## src/rtl/alu_seq_pkg.sv

```systemverilog
// Shared types and constants for the ALU operand sequencer and its flag generator.
package alu_seq_pkg;

  typedef enum logic [2:0] {
    LOAD_A  = 3'd0,
    LOAD_B  = 3'd1,
    LOAD_OP = 3'd2,
    EXEC    = 3'd3,
    DONE    = 3'd4
  } state_t;

  localparam logic [1:0] OP_ADD = 2'b00;
  localparam logic [1:0] OP_SUB = 2'b01;
  localparam logic [1:0] OP_AND = 2'b10;
  localparam logic [1:0] OP_OR  = 2'b11;

  localparam int FLAG_N = 3;
  localparam int FLAG_Z = 2;
  localparam int FLAG_C = 1;
  localparam int FLAG_V = 0;

endpackage

```

## src/rtl/alu_flag_gen.sv

```systemverilog
// Combinational NZCV generator: N/Z come from the ALU result, C/V from a local
// (WIDTH+1)-bit recomputation of the add/subtract on the registered operands.
module alu_flag_gen
  import alu_seq_pkg::*;
#(
  parameter int WIDTH = 4
) (
  input  logic [WIDTH-1:0] a,
  input  logic [WIDTH-1:0] b,
  input  logic [1:0]       control,
  input  logic [WIDTH-1:0] result,
  output logic [3:0]       nzcv
);

  logic [WIDTH-1:0] w_b_eff;
  logic [WIDTH:0]   w_sum;
  logic             w_arith;

  always_comb begin
    w_arith = (control == OP_ADD) || (control == OP_SUB);
    // Subtract is a + ~b + 1, so the carry out means "no borrow".
    w_b_eff = (control == OP_SUB) ? ~b : b;
    w_sum   = {1'b0, a} + {1'b0, w_b_eff} + {{WIDTH{1'b0}}, (control == OP_SUB)};

    nzcv         = '0;
    nzcv[FLAG_N] = result[WIDTH-1];
    nzcv[FLAG_Z] = (result == '0);
    if (w_arith) begin
      nzcv[FLAG_C] = w_sum[WIDTH];
      nzcv[FLAG_V] = (a[WIDTH-1] == w_b_eff[WIDTH-1]) && (w_sum[WIDTH-1] != a[WIDTH-1]);
    end
  end

endmodule

```

## src/rtl/alu_op_sequencer.sv

```systemverilog
// Serial A/B/opcode loader that drives an external combinational ALU and returns
// result plus NZCV over valid/ready. `ALU_OP_SEQUENCER_ACCUM_EN chains the result into A.
module alu_op_sequencer
  import alu_seq_pkg::*;
#(
  parameter int WIDTH = 4
) (
  input  logic             clk,
  input  logic             rst,
  input  logic [WIDTH-1:0] in_data,
  input  logic             in_valid,
  output logic             in_ready,
  output logic [WIDTH-1:0] alu_a,
  output logic [WIDTH-1:0] alu_b,
  output logic [1:0]       alu_control,
  input  logic [WIDTH-1:0] alu_result,
  output logic [WIDTH-1:0] out_result,
  output logic [3:0]       out_flags,
  output logic             out_valid,
  input  logic             out_ready
);

  state_t           r_state;
  state_t           w_next;
  logic             r_in_ready;
  logic             r_out_valid;
  logic             w_in_ready_d;
  logic             w_out_valid_d;
  logic             w_in_xfer;
  logic [WIDTH-1:0] r_alu_a;
  logic [WIDTH-1:0] r_alu_b;
  logic [1:0]       r_alu_control;
  logic [WIDTH-1:0] r_out_result;
  logic [3:0]       r_out_flags;
  logic [3:0]       w_flags;

  assign w_in_xfer = in_valid && r_in_ready;

  always_ff @(posedge clk) begin
    if (rst) r_state <= LOAD_A;
    else     r_state <= w_next;
  end

  always_comb begin
    w_next = r_state;
    case (r_state)
      LOAD_A:  if (w_in_xfer) w_next = LOAD_B;
      LOAD_B:  if (w_in_xfer) w_next = LOAD_OP;
      LOAD_OP: if (w_in_xfer) w_next = EXEC;
      EXEC:    w_next = DONE;
      DONE: begin
        if (out_ready) begin
`ifdef ALU_OP_SEQUENCER_ACCUM_EN
          w_next = LOAD_B;
`else
          w_next = LOAD_A;
`endif
        end
      end
      default: w_next = LOAD_A;
    endcase
  end

  // Handshake outputs are registered from the next state so in_ready stays low
  // through reset and rises one cycle after it releases.
  always_comb begin
    w_in_ready_d  = (w_next == LOAD_A) || (w_next == LOAD_B) || (w_next == LOAD_OP);
    w_out_valid_d = (w_next == DONE);
  end

  always_ff @(posedge clk) begin
    if (rst) begin
      r_in_ready  <= 1'b0;
      r_out_valid <= 1'b0;
    end else begin
      r_in_ready  <= w_in_ready_d;
      r_out_valid <= w_out_valid_d;
    end
  end

  alu_flag_gen #(.WIDTH(WIDTH)) u_flag_gen (
    .a       (r_alu_a),
    .b       (r_alu_b),
    .control (r_alu_control),
    .result  (alu_result),
    .nzcv    (w_flags)
  );

  always_ff @(posedge clk) begin
    if (rst) begin
      r_alu_a       <= '0;
      r_alu_b       <= '0;
      r_alu_control <= '0;
      r_out_result  <= '0;
      r_out_flags   <= '0;
    end else begin
      if (r_state == LOAD_A && w_in_xfer)  r_alu_a       <= in_data;
      if (r_state == LOAD_B && w_in_xfer)  r_alu_b       <= in_data;
      if (r_state == LOAD_OP && w_in_xfer) r_alu_control <= in_data[1:0];
      if (r_state == EXEC) begin
        r_out_result <= alu_result;
        r_out_flags  <= w_flags;
      end
`ifdef ALU_OP_SEQUENCER_ACCUM_EN
      if (r_state == DONE && out_ready) r_alu_a <= r_out_result;
`endif
    end
  end

  assign in_ready    = r_in_ready;
  assign out_valid   = r_out_valid;
  assign alu_a       = r_alu_a;
  assign alu_b       = r_alu_b;
  assign alu_control = r_alu_control;
  assign out_result  = r_out_result;
  assign out_flags   = r_out_flags;

`ifndef SYNTHESIS
  logic [WIDTH-1:0] w_chk_sum;
  assign w_chk_sum = (r_alu_control == OP_SUB) ? (r_alu_a + ~r_alu_b + {{(WIDTH-1){1'b0}}, 1'b1})
                                               : (r_alu_a + r_alu_b);
  a_alu_sum_match: assert property (@(posedge clk) disable iff (rst)
    (r_state == EXEC && !r_alu_control[1]) |-> (alu_result == w_chk_sum));
`endif

endmodule

```

## config.mk

```make
export PLATFORM = asap7
export DESIGN_NAME = alu_op_sequencer
export DESIGN_NICKNAME = d
export VERILOG_FILES = /design/src/rtl/alu_seq_pkg.sv /design/src/rtl/alu_flag_gen.sv /design/src/rtl/alu_op_sequencer.sv
export SDC_FILE = /design/constraint.sdc
export NUM_CORES = 1
export LEC_CHECK = 0
export BUFFER_PORTS_ARGS = -buffer_cell BUFx4_ASAP7_75t_R
export CORE_MARGIN = 1
export CORE_UTILIZATION = 30
export CORNER = WC
export CTS_CLUSTER_SIZE = 8
export DETAILED_ROUTE_END_ITERATION = 7
export GPL_TIMING_DRIVEN = 0
export HOLD_SLACK_MARGIN = 12.0
export PLACE_DENSITY = 0.61
export SYNTH_ARGS = -nofsm -noshare
export SYNTH_HDL_FRONTEND = slang
export SYNTH_SLANG_ARGS = --single-unit
```

## constraint.sdc

```tcl
# times in ps, capacitances in fF
create_clock -name clk -period 785 [get_ports clk]
set_clock_uncertainty 5 [all_clocks]
set_input_delay 117.75 -clock clk [delete_from_list [all_inputs] [get_ports clk]]
set_output_delay 117.75 -clock clk [all_outputs]
set_load 2 [all_outputs]
```

== Word level (Yosys, flattened, before mapping) ==
Index checks and enable logic that the tools add are counted.
Cells by class
  add/subtract/negate cells: 2
  equal/unequal tests: 10
  muxes and demuxes: 7
  bitwise logic cells: 1
  reductions and logical operators: 12
Operator list (number)
  $pmux 3 s5: 1
  $mux 3: 4
  $eq 3x2->1 const B: 3
  $eq 3x1->1 const B: 2
  $eq 3x3->1 const B: 2
  $logic_not 3->1: 2
  $add 4x4->5: 1
  $add 5x1->5: 1
  $logic_and 1x1->1: 5
  $logic_not 4->1: 1
  $mux 4: 1
  $not 4->4: 1
  $logic_or 1x1->1: 3
  $eq 2x1->1 const B: 1
  $logic_not 2->1: 1
  $mux 2: 1
  $eq 1x1->1: 1
  $ne 1x1->1: 1
Storage, ports and cells
  register bits: 23
  input port bits: 12
  output and inout bits: 20
  logic and storage cells: 40

== Longest topological paths before layout ==
Gate-level depths: netlist (run 1).
  word-level depth: 7
  mapped depth: 7
  gate-level depth less buffers: 6

== By module ==
Synthesis (run 1) repeated with hierarchy kept, for this count alone.
Second synthesis, totals
  cell total of the unflattened synthesis: 153
  area, all modules: 18.619 µm²
Modules (own cells, without submodules)
  alu_op_sequencer: times used 1, cells each 122, area each 15.717 µm², sequential area each 6.415 µm²
  alu_flag_gen: times used 1, cells each 31, area each 2.901 µm², sequential area each 0.000 µm²

== Worst setup path after synthesis (run 1) ==
No wires, ideal clock.
  path type: register -> register
  start point: register r_alu_control[0], in the netlist alu_control[0]
  end point: register r_out_flags[1], in the netlist out_flags[1]
  setup time: 29.9 ps
  arrival time: 345.1 ps
  data required time: 750.1 ps
  path slack: 404.9 ps
  stages on the path, launching flop included: 7
  buffers on the path: 0
  clock period less this slack: 380.1 ps
  path through: DFFHQNx1 > INVx4 > NAND2x2 > XNOR2x2 > AO32x1 > OA211x2 > AOI211x1
Between the ends
  cells in the longest elaborated chain, start to end: 5
  elaborated cells on any way between the ends: 7
  those cells by class: 2 x add/sub; 1 x eq/ne; 2 x mux; 2 x reduce/logical
Ends and longest elaborated chain
  from (decl): RTL line alu_op_sequencer.sv:32  | logic [1:0] r_alu_control;
  from (signal assigned): RTL line alu_op_sequencer.sv:99  | if (r_state == LOAD_OP && w_in_xfer) r_alu_control <= in_data[1:0];
  $eq 2x1->1: RTL line alu_flag_gen.sv:20, alu_flag_gen.sv:22, alu_flag_gen.sv:23
  $mux 4: RTL line alu_flag_gen.sv:22  | w_b_eff = (control == OP_SUB) ? ~b : b;
  $add 4x4->5: RTL line alu_flag_gen.sv:23  | w_sum = {1'b0, a} + {1'b0, w_b_eff} + {{WIDTH{1'b0}}, (control == OP_SUB)};
  $add 5x1->5: RTL line alu_flag_gen.sv:23
  $mux 2 *: RTL line alu_flag_gen.sv:28  | if (w_arith) begin
  to (signal assigned): RTL line alu_op_sequencer.sv:102  | r_out_flags <= w_flags;
  to (decl): RTL line alu_op_sequencer.sv:34  | logic [3:0] r_out_flags;
Every way passes the cells marked *; elsewhere a longest branch is shown, timed or not.
A chain may end at the register's enable or synchronous reset.

== Worst setup path after layout (run 1) ==
Ends and elaborated chain as after synthesis.

==> results of run 1 <==
synthesized netlist by cell type:
master	number	area [sq um]
OA21x2_ASAP7_75t_R	2	0.204
INVx1_ASAP7_75t_R	22	0.962
OAI22x1_ASAP7_75t_R	1	0.146
AND3x1_ASAP7_75t_R	4	0.350
XNOR2x2_ASAP7_75t_R	2	0.321
AO221x1_ASAP7_75t_R	1	0.146
AO32x1_ASAP7_75t_R	1	0.117
OR3x1_ASAP7_75t_R	2	0.175
AND4x1_ASAP7_75t_R	1	0.102
AOI211x1_ASAP7_75t_R	1	0.175
NAND2x2_ASAP7_75t_R	1	0.146
INVx4_ASAP7_75t_R	2	0.175
OR5x1_ASAP7_75t_R	1	0.117
AO21x1_ASAP7_75t_R	2	0.175
OAI21x1_ASAP7_75t_R	1	0.117
AND5x1_ASAP7_75t_R	1	0.117
OR4x1_ASAP7_75t_R	4	0.408
NAND2x1_ASAP7_75t_R	15	1.31
AND2x2_ASAP7_75t_R	1	0.0875
NOR2x1_ASAP7_75t_R	5	0.437
OA211x2_ASAP7_75t_R	18	2.10
XOR2x2_ASAP7_75t_R	1	0.160
OR2x2_ASAP7_75t_R	4	0.350
DFFHQNx1_ASAP7_75t_R	21	6.12
BUFx2_ASAP7_75t_R	21	1.53
path summary, 6_finish.rpt:
kind                               end  slack [ps]  cells past startpoint
max          out_flags[1]$_SDFFE_PP0P_         381                      6
min              r_state[1]$_SDFF_PP0_          60                      2
max reg2reg  out_flags[1]$_SDFFE_PP0P_         381                      6
min reg2reg  out_flags[0]$_SDFFE_PP0P_         106                      2
state kept, by name (all words and copies together) (netlist names):
register	flops
r_state	3
alu_control	2
out_result	4
in_ready	1
alu_a	4
alu_b	4
out_flags	3
logic make-up (layout without fill, tap and decap cells):
family                 Yosys count  count (layout)  synth area share (%)
AO/OA/AOI/OAI                   27              27                  19.8
XOR/XNOR                         3               3                  3.00
AND/OR/NAND/NOR                 39              39                  22.4
buffers and inverters           45              80                  16.6
flip-flops                      21              21                  38.1
stage by stage:
step / cells / hold WS (ps) / util (%)
5_1_grt: 222 / 55.3 / 41.6
4_1_cts: 222 / 58.4 / 41.6
3_3_place_gp: 218 / 106 / 40.8
3_5_place_dp: 218 / 109 / 40.8
6_report: 222 / 60.4 / 41.6
2_1_floorplan: 135 / 102 / -
metal layers:
layer	share of wire, %	up-vias	track usage (%)
M1	-	502	-
M2	41	632	10.1
M3	45	73	8.87
M4	10	15	2.30
M5	3.2	0	1.17
M6	0	0	0
M7	0	-	0
layout make-up:
class / instances / share of cell area, %
well taps: 52 / 7.17
repair buffers: 31 / 15.0
inverters: 24 / 5.38
multi-input cells: 69 / 34.3
clock buffers: 4 / 2.00
plain buffers: 21 / 7.24
flip-flops and latches: 21 / 28.9
worst max-delay path: stages, from the launching register on:
cell,delay (ps)
DFFHQNx1_ASAP7_75t_R,116
INVx4_ASAP7_75t_R,24
NAND2x2_ASAP7_75t_R,33
XNOR2x2_ASAP7_75t_R,61
AO32x1_ASAP7_75t_R,55
OA211x2_ASAP7_75t_R,63
AOI211x1_ASAP7_75t_R,24
power by group through the flow:
stage                     Clock, mW  Sequential [mW]  Combinational, mW
after floorplan                   0           0.0277            0.00466
after global placement            0           0.0279            0.00763
after detailed placement          0           0.0279            0.00765
after CTS                    0.0153           0.0268            0.00769
after global routing         0.0160           0.0269            0.00807
final                        0.0149           0.0268            0.00763
==> impl_summary.txt, run 1 <==
----------------------------------------------------
[Outcome]
  Outcome ... complete, no violations

[Routing]
  DRT Pass-1 Iters ... 2
  Sum of M3 wire segment lengths after detailed routing ... roughly 140 um
  Average detailed-routed wire length per instance ... 1.39 um
  Drt drc ... 0
  Initial DRC Count ... 44
  Routed Wire Length ... slightly above 300 um
  Post-detailed-route count of antenna-violating nets ... 0
  M4 WL post-DR ... 31 um
  Mean number of vias per cell ... between 5 and 6
  Vias post-DR ... between 1000 and 1500
  Wire length on M2 ... 128 um

[Timing]
  Number of endpoints failing setup at the final stage ... 0
  RSZ-0062 raised after global routing ... false
  Sum of negative setup slack ... 0 ps
  Transition time at the pin with the least slew margin ... between 100 and 150 ps
  Smallest setup slack after layout ... around 380 ps
  Fmax ... between 2000 and 2500 MHz
  Post-route fraction of the period consumed by the critical path ... 51.4%
  Final period demand of the worst path ... roughly 400 ps
  Max-slew headroom ... 67.8%
  Final hold violation count ... 0
  Pins Over Slew Limit ... 0

[Placed design]
  Total placed instance area ... roughly 21 sq um
  Detail Placement HPWL ... roughly 250 um
  Minimum setup slack after placement ... roughly 370 ps
  Routability congestion estimate ... roughly 0.48
  Number of buffer cells added on primary ports ... 31

[Cells and area]
  Area of all placed cells without fillers ... 21.2 sq um
  Proportion of layout cells with a drive suffix above 1 ... 51.2%
  Leading cell types in the layout, fill and taps excluded ... BUFx4_ASAP7_75t_R (31), BUFx2_ASAP7_75t_R (24), INVx1_ASAP7_75t_R (22)
  Multi-input logic area ... 7.26 sq um
  Growth of design area from synthesis to finish ... 31.8%
  Commonest non-fill, non-tap cell in the layout ... BUFx4_ASAP7_75t_R
  Flip-flop and latch area ... 6.12 sq um
  Number of nets in the final layout ... 183
  Antenna Diode Count ... 0
  Number of fill cells ... 269

[Synthesis]
  Net count after synthesis ... 147
  Sequential area share after synthesis ... 38.1%
  Synthesized area per cell ... ~0.12 sq um
  Synth cell types ... 25
  Number of instances in the synthesized netlist ... 135
  Synth Cell Area ... 16.1 sq um
  Total of flip-flops plus latches after synthesis ... 21
  Count of synthesis-stage warnings from yosys ... 1

[Min path]
  Worst Hold Class ... input port to flip-flop
  Start point of the worst min-delay path ... rst

[GRT]
  Largest net degree at the start of global routing ... 13
  Global route overflow ... 0
  Total routing resource utilization after global routing ... about 4.6%
  Wire length of the first global-routing pass ... around 520 um
  Number of global-route vias before repair ... 1189

[Floorplan]
  Area of the die ... between 80 and 90 sq um
  Vertical die dimension ... 9.31 um
  Core region area ... 50.8 sq um
  IO Pins ... 32
  Starting utilization of the core area ... 31.6%
  Horizontal die dimension ... a little over 9 um
  Core Rows ... 26

[Power]
  Share of power burned in registers ... 54.3%
  Cell-internal power ... 0.0374 mW
  Fraction of power spent switching nets ... 23.7%
  Pwr Density ... 2330 nW/um^2
  Static power due to leakage ... 329 nW
  Switching power total ... 0.0117 mW
  Fraction of power consumed by the clock network ... 30.3%
  Peak ir drop on the vdd network ... 0.000620 V
  Post-layout power ... 0.0494 mW
  Logic pwr share ... 15.4%

[Clocking]
  Clock sink count ... 21
  Clk buf depth ... 2
  Number of hold buffers added after cts ... 0
  Clock input transition at the sequential cells of the worst setup and hold paths ... 59 ps
  Number of instances resized during post-cts repair ... 0
  CTS tree ... built
  # H-tree levels ... 1
  Total CTS buffers ... 3
  CTS Root Cell ... BUFx2_ASAP7_75t_R
  Buffers inserted during post-CTS setup optimization ... 0
  Skew-Pair Late Insertion Delay ... between 70 and 80 ps

[Worst setup path]
  Kind of critical path ... flip-flop to flip-flop
  Nature of the critical path endpoint ... flip-flop
  Crit. Startpoint ... alu_control[0]$_SDFFE_PP0P_
  Critical path required time ... 830 ps
  Highest net fanout along the worst path ... 5
  Beginning of the worst register-to-register path ... alu_control[0]$_SDFFE_PP0P_
  CP Launch Type ... flip-flop
  Data arrival, critical path ... between 400 and 500 ps

[Job]
  Reported max-cap violation count ... 0

----------------------------------------------------
(Power assumes the default switching activity.)
==> run 2, diff against run 1 <==
==> constraint.sdc (replaced) <==
# times in ps, capacitances in fF
create_clock -name clk -period 420 [get_ports clk]
set_clock_uncertainty 5 [all_clocks]
set_input_delay 63 -clock clk [delete_from_list [all_inputs] [get_ports clk]]
set_output_delay 63 -clock clk [all_outputs]
set_load 2 [all_outputs]
==> run 2 against run 1 <==
  * Maximum frequency down 0.12%
  * Clock power grew 88%
  * Wire length rose by 0.32%
  * Combinational power rose by 85%
  * Critical path type unchanged
==> impl_summary.txt, run 2 (same netlist as run 1, synthesis figures left out) <==
----------------------------------------------------
[Worst setup path]
  Kind of critical path ... flip-flop to flip-flop
  Delay-heaviest family, CP ... compound AO/OA/AOI/OAI gates
  Maximum cell stage delay along the critical path ... 117 ps (about the same)
  Worst R2R Path Depth ... 6 (unchanged)
  Buffers plus inverters on the worst setup path ... 1 (unchanged)
  Setup slack of the most critical reg-to-reg path ... 16 ps (-365 ps)
  Slowest cell on the critical path ... DFFHQNx1_ASAP7_75t_R
  Beginning of the worst register-to-register path ... alu_control[0]$_SDFFE_PP0P_
  Data arrival, critical path ... 449 ps (about the same)
  Critical path required time ... 465 ps (-365 ps)
  Endpoint of the worst register-to-register path ... out_flags[1]$_SDFFE_PP0P_
  Nature of the critical path endpoint ... flip-flop
  Highest net fanout along the worst path ... 5 (unchanged)
  CP Launch Type ... flip-flop
  Chain of cells forming the critical path ... INVx4 > NAND2x2 > XNOR2x2 > AO32x1 > OA211x2 > AOI211x1

[Routing]
  Vias post-DR ... 1231 (+0.74%)
  Average detailed-routed wire length per instance ... 1.39 um (-0.13%)
  Drt drc ... 0 (unchanged)
  Mean number of vias per cell ... 5.52 (+0.28%)
  Post-detailed-route count of antenna-violating nets ... 0 (unchanged)
  Routed Wire Length ... 310 um (+0.32%)
  Initial DRC Count ... 36 (-18%)
  DRT Pass-1 Iters ... 2 (unchanged)

[Floorplan]
  Vertical die dimension ... 9.31 um (unchanged)
  Area of the die ... 86.8 sq um (unchanged)
  Core Rows ... 26 (unchanged)
  Starting utilization of the core area ... 31.6% (unchanged)
  IO Pins ... 32 (unchanged)
  Core region area ... 50.8 sq um (unchanged)
  Horizontal die dimension ... 9.31 um (unchanged)

[Cells and area]
  Number of standard cells in the final layout excluding fillers ... 223 (+0.45%)
  Proportion of layout cells with a drive suffix above 1 ... 51.5% (+0.29 points)
  Multi-input logic area ... 7.26 sq um (unchanged)
  Growth of design area from synthesis to finish ... 32.2%
  Antenna Diode Count ... 0 (unchanged)
  Leading cell types in the layout, fill and taps excluded ... BUFx4_ASAP7_75t_R (31), BUFx2_ASAP7_75t_R (25), INVx1_ASAP7_75t_R (22)
  Number of nets in the final layout ... 184 (+0.55%)
  Commonest non-fill, non-tap cell in the layout ... BUFx4_ASAP7_75t_R
  Number of fill cells ... 267 (-0.74%)
  Flip-flop and latch area ... 6.12 sq um (unchanged)

[Clocking]
  Clk buf depth ... 2 (unchanged)
  CTS tree ... built
  Skew-Pair Late Insertion Delay ... 70 ps (about the same)
  Number of hold buffers added after cts ... 1 (+1)
  Total CTS buffers ... 3 (unchanged)
  # H-tree levels ... 1 (unchanged)
  Number of instances resized during post-cts repair ... 0 (unchanged)
  Clock input transition at the sequential cells of the worst setup and hold paths ... 59 ps (about the same)
  CTS Root Cell ... BUFx2_ASAP7_75t_R
  Buffers inserted during post-CTS setup optimization ... 0 (unchanged)
  Clock sink count ... 21 (unchanged)

[Job]
  Reported max-cap violation count ... 0 (unchanged)

[Timing]
  Number of endpoints failing setup at the final stage ... 0 (unchanged)
  Post-Route Hold Slack ... 27.9 ps (-32.5 ps)
  Fmax ... 2470 MHz (-0.12%)
  Post-route fraction of the period consumed by the critical path ... 96.2% (+45 points)
  Final period demand of the worst path ... 404 ps (+0.494 ps)
  Sum of negative setup slack ... 0 ps (unchanged)
  Transition time at the pin with the least slew margin ... 103 ps (+0.175 ps)
  Pins Over Slew Limit ... 0 (unchanged)
  Final hold violation count ... 0 (unchanged)
  RSZ-0062 raised after global routing ... false
  Max-slew headroom ... 67.8% (about the same)

[GRT]
  Total routing resource utilization after global routing ... 4.59% (unchanged)
  Largest net degree at the start of global routing ... 13 (unchanged)
  Wire length of the first global-routing pass ... 521 um (unchanged)
  Number of global-route vias before repair ... 1189 (unchanged)
  Global route overflow ... 0 (unchanged)

[Power]
  Pwr Density ... 4340 nW/um^2 (+86%)
  Post-layout power ... 0.0922 mW (+87%)
  Static power due to leakage ... 329 nW (+0.29%)
  Peak ir drop on the vdd network ... 0.00116 V (+87%)

[Min path]
  Cells on Worst Hold Path ... 3 (+1)
  Worst Hold Class ... input port to flip-flop
  Start point of the worst min-delay path ... rst
  Endpoint of the worst hold path ... r_state[1]$_SDFF_PP0_

[Placed design]
  Number of buffer cells added on primary ports ... 31 (unchanged)
  Count of placed standard cells including taps ... 218 (unchanged)
  Routability congestion estimate ... 0.485 (unchanged)
  Detail Placement HPWL ... 250 um (unchanged)

[Outcome]
  Outcome ... complete, no violations

----------------------------------------------------
[run 2: how the worst max path moves through the flow]
stage,from,end,slack (ps),cells after the start
finish,alu_control[0]$_SDFFE_PP0P_,out_flags[1]$_SDFFE_PP0P_,16,6
global placement,alu_control[0]$_SDFFE_PP0P_,out_flags[1]$_SDFFE_PP0P_,27,6
detailed placement,alu_control[0]$_SDFFE_PP0P_,out_flags[1]$_SDFFE_PP0P_,24,6
global route,alu_control[0]$_SDFFE_PP0P_,out_flags[1]$_SDFFE_PP0P_,5,6
floorplan,alu_control[0]$_SDFFE_PP0P_,out_flags[1]$_SDFFE_PP0P_,40,6
CTS,alu_control[0]$_SDFFE_PP0P_,out_flags[1]$_SDFFE_PP0P_,15,6
[run 2: power breakdown]
group | leakage (nW) | switching, mW | internal [mW]
sequential | 54.6 | 0.00186 | 0.0482
clock | 7.07 | 0.0144 | 0.0136
combinational | 268 | 0.00570 | 0.00818
total | 329 | 0.0219 | 0.0699
[run 2: per-layer routing]
layer	up-vias	routed length, um	global-route usage [%]
M1	504	-	-
M2	639	127	10.1
M3	73	140	8.87
M4	15	31	2.30
M5	0	10	1.17
M6	0	0	0
M7	-	0	0
[run 2: cell type report]
class,count,share of cell area [%]
flip-flops and latches,21,28.8
clock buffers,4,1.99
repair buffers,32,15.2
inverters,24,5.36
well taps,52,7.14
plain buffers,21,7.21
multi-input cells,69,34.2
[run 2: worst reg2reg max path, delay by kind of cell, from the launching register on]
family	cells	stage delay (ps)
buffers and inverters	1	25
and+or+nand+nor	1	33
DFF	1	117
xor gates and xnor gates	1	62
AOI/OAI and AO/OA	3	143
[run 2: stage by stage]
stage                     utilization, %  worst slack [ps]  area, sq um
after CTS                           41.8              15.2         21.2
after global placement              40.8              27.0         20.7
after detailed placement            40.8              23.9         20.7
after floorplan                        -              39.9         16.1
final                               41.8              15.8         21.2
after global routing                41.8              4.59         21.2
==> run 3, diff against run 2 <==
--- a/config.mk
+++ b/config.mk
@@ -11,8 +11,10 @@
 export CORNER = WC
 export CTS_CLUSTER_SIZE = 8
 export DETAILED_ROUTE_END_ITERATION = 7
+export GPL_ROUTABILITY_DRIVEN = 0
 export GPL_TIMING_DRIVEN = 0
 export HOLD_SLACK_MARGIN = 12.0
+export MAX_ROUTING_LAYER = M5
 export PLACE_DENSITY = 0.61
 export SYNTH_ARGS = -nofsm -noshare
 export SYNTH_HDL_FRONTEND = slang
==> constraint.sdc (replaced) <==
# times in ps, capacitances in fF
create_clock -name clk -period 420 [get_ports clk]
set_clock_uncertainty 5 [all_clocks]
set_input_delay 63 -clock clk [delete_from_list [all_inputs] [get_ports clk]]
set_output_delay 63 -clock clk [all_outputs]
set_load 10 [all_outputs]
==> run 3 against run 2 <==
  * Register-to-register slack better by 3 ps
  * Combinational power is 28% higher
  * Critical path depth stayed put
  * Via count is 0.24% higher
  * Total power is 4.2% higher
  * Die area stayed put
  * Largest cell class unchanged
==> impl_summary.txt, run 3 (same netlist as run 1, synthesis figures left out) <==
----------------------------------------------------
[Routing]
  Mean number of vias per cell ... 5.53 (+0.24%)
  Initial DRC Count ... 39 (+8.3%)
  DRT Pass-1 Iters ... 2 (unchanged)
  Average detailed-routed wire length per instance ... 1.38 um (-0.65%)
  Routed Wire Length ... 308 um (-0.65%)
  Vias post-DR ... 1234 (+0.24%)
  Drt drc ... 0 (unchanged)
  Post-detailed-route count of antenna-violating nets ... 0 (unchanged)

[Timing]
  Smallest setup slack after layout ... 18.3 ps (+2.55 ps)
  RSZ-0062 raised after global routing ... false
  Sum of negative setup slack ... 0 ps (unchanged)
  Final hold violation count ... 0 (unchanged)
  Pins Over Slew Limit ... 0 (unchanged)
  Max-slew headroom ... 67.6% (-0.15 points)
  Fmax ... 2490 MHz (+0.63%)
  Post-route fraction of the period consumed by the critical path ... 95.6% (-0.61 points)
  Number of endpoints failing setup at the final stage ... 0 (unchanged)
  Transition time at the pin with the least slew margin ... 104 ps (+0.480 ps)
  Final period demand of the worst path ... 402 ps (-2.55 ps)

[Cells and area]
  Number of fill cells ... 267 (unchanged)
  Growth of design area from synthesis to finish ... 32.2% (unchanged)
  Commonest non-fill, non-tap cell in the layout ... BUFx4_ASAP7_75t_R
  Final core utilization ... 41.8% (unchanged)
  Proportion of layout cells with a drive suffix above 1 ... 51.5% (unchanged)
  Flip-flop and latch area ... 6.12 sq um (unchanged)
  Leading cell types in the layout, fill and taps excluded ... BUFx4_ASAP7_75t_R (31), BUFx2_ASAP7_75t_R (25), INVx1_ASAP7_75t_R (22)
  Antenna Diode Count ... 0 (unchanged)
  Multi-input logic area ... 7.26 sq um (unchanged)
  Number of nets in the final layout ... 184 (unchanged)

[Worst setup path]
  CP Launch Type ... flip-flop
  Buffers plus inverters on the worst setup path ... 1 (unchanged)
  Levels on crit path ... 6 (unchanged)
  Maximum cell stage delay along the critical path ... 116 ps (about the same)
  Worst R2R Path Depth ... 6 (unchanged)
  Nature of the critical path endpoint ... flip-flop
  Setup slack of the most critical reg-to-reg path ... 18 ps (+3 ps)
  Slowest cell on the critical path ... DFFHQNx1_ASAP7_75t_R
  Delay-heaviest family, CP ... compound AO/OA/AOI/OAI gates
  Chain of cells forming the critical path ... INVx4 > NAND2x2 > XNOR2x2 > AO32x1 > OA211x2 > AOI211x1
  Kind of critical path ... flip-flop to flip-flop
  Data arrival, critical path ... 447 ps (-2 ps)
  Highest net fanout along the worst path ... 5 (unchanged)
  Critical path required time ... 465 ps (about the same)

[Placed design]
  Detail Placement HPWL ... 250 um (unchanged)
  Minimum setup slack after placement ... 23.8 ps (-0.0430 ps)
  Number of buffer cells added on primary ports ... 31 (unchanged)

[Floorplan]
  Starting utilization of the core area ... 31.6% (unchanged)
  Core Rows ... 26 (unchanged)
  Area of the die ... 86.8 sq um (unchanged)
  Horizontal die dimension ... 9.31 um (unchanged)
  IO Pins ... 32 (unchanged)
  Vertical die dimension ... 9.31 um (unchanged)
  Core region area ... 50.8 sq um (unchanged)

[Clocking]
  Clk buf depth ... 2 (unchanged)
  Clock input transition at the sequential cells of the worst setup and hold paths ... 59 ps (about the same)
  # H-tree levels ... 1 (unchanged)
  CTS tree ... built
  Number of instances resized during post-cts repair ... 0 (unchanged)
  CTS Root Cell ... BUFx2_ASAP7_75t_R
  Clock sink count ... 21 (unchanged)
  Skew-Pair Late Insertion Delay ... 71 ps (about the same)
  Total CTS buffers ... 3 (unchanged)

[Power]
  Pwr Density ... 4530 nW/um^2 (+4.2%)
  Peak ir drop on the vdd network ... 0.00116 V (-0.31%)
  Static power due to leakage ... 329 nW (unchanged)

[Outcome]
  Outcome ... complete, no violations

[GRT]
  Largest net degree at the start of global routing ... 13 (unchanged)
  Global route overflow ... 0 (unchanged)
  Number of global-route vias before repair ... 1198 (+0.76%)
  Wire length of the first global-routing pass ... 520 um (-0.19%)
  Total routing resource utilization after global routing ... 5.99% (+1.4 points)

[Min path]
  Worst Hold Class ... input port to flip-flop
  Cells on Worst Hold Path ... 3 (unchanged)

[Job]
  Reported max-cap violation count ... 0 (unchanged)

----------------------------------------------------
==> run 3: cell counts in the layout (fill, tap and decap cells not counted) <==
Identical to the previous run, type by type.
==> run 3: layer usage <==
metal	global-route usage, %	wire length [um]
M2	10.3	129
M3	8.69	137
M6	-	0
M5	1.32	11
M4	2.16	29
M7	-	0
==> run 3: area by class of cell <==
class	instances	area share, %
multi-input cells	69	34.2
plain buffers	21	7.21
clock buffers	4	1.99
well taps	52	7.14
flip-flops and latches	21	28.8
repair buffers	32	15.2
inverters	24	5.36
==> run 3: final timing paths <==
check	to	startpoint
hold reg to reg	out_flags[0]$_SDFFE_PP0P_	out_flags[0]$_SDFFE_PP0P_
setup / recovery	out_flags[1]$_SDFFE_PP0P_	alu_control[0]$_SDFFE_PP0P_
hold / removal	r_state[1]$_SDFF_PP0_	rst
setup reg to reg	out_flags[1]$_SDFFE_PP0P_	alu_control[0]$_SDFFE_PP0P_
==> run 3: what timing repair did <==
action,4_1_cts,5_1_grt
hold buffers,1,0
setup buffers,0,0
hold endpoints to repair,3,0
==> run 3: worst reg2reg max path, delay by kind of cell, from the launching register on <==
family | cells | stage delay [ps]
xor+xnor | 1 | 62
flops | 1 | 116
buf+inv | 1 | 25
simple gates | 1 | 33
compound gates | 3 | 142
==> run 3: power breakdown <==
| group | internal, mW | switching, mW | total, mW |
|---|---|---|---|
| Combinational | 0.00824 | 0.00958 | 0.0181 |
| Clock | 0.0136 | 0.0143 | 0.0279 |
| Sequential | 0.0482 | 0.00186 | 0.0501 |
==> run 3: stage by stage <==
stage | hold slack [ps] | cells | total power, mW | area [sq um]
6_report | 27.8 | 223 | 0.0961 | 21.2
3_5_place_dp | 93.1 | 218 | 0.0701 | 20.7
3_3_place_gp | 92.2 | 218 | 0.0700 | 20.7
5_1_grt | 22.9 | 223 | 0.0990 | 21.2
4_1_cts | 26.0 | 223 | 0.0969 | 21.2
2_1_floorplan | 51.0 | 135 | 0.0643 | 16.1
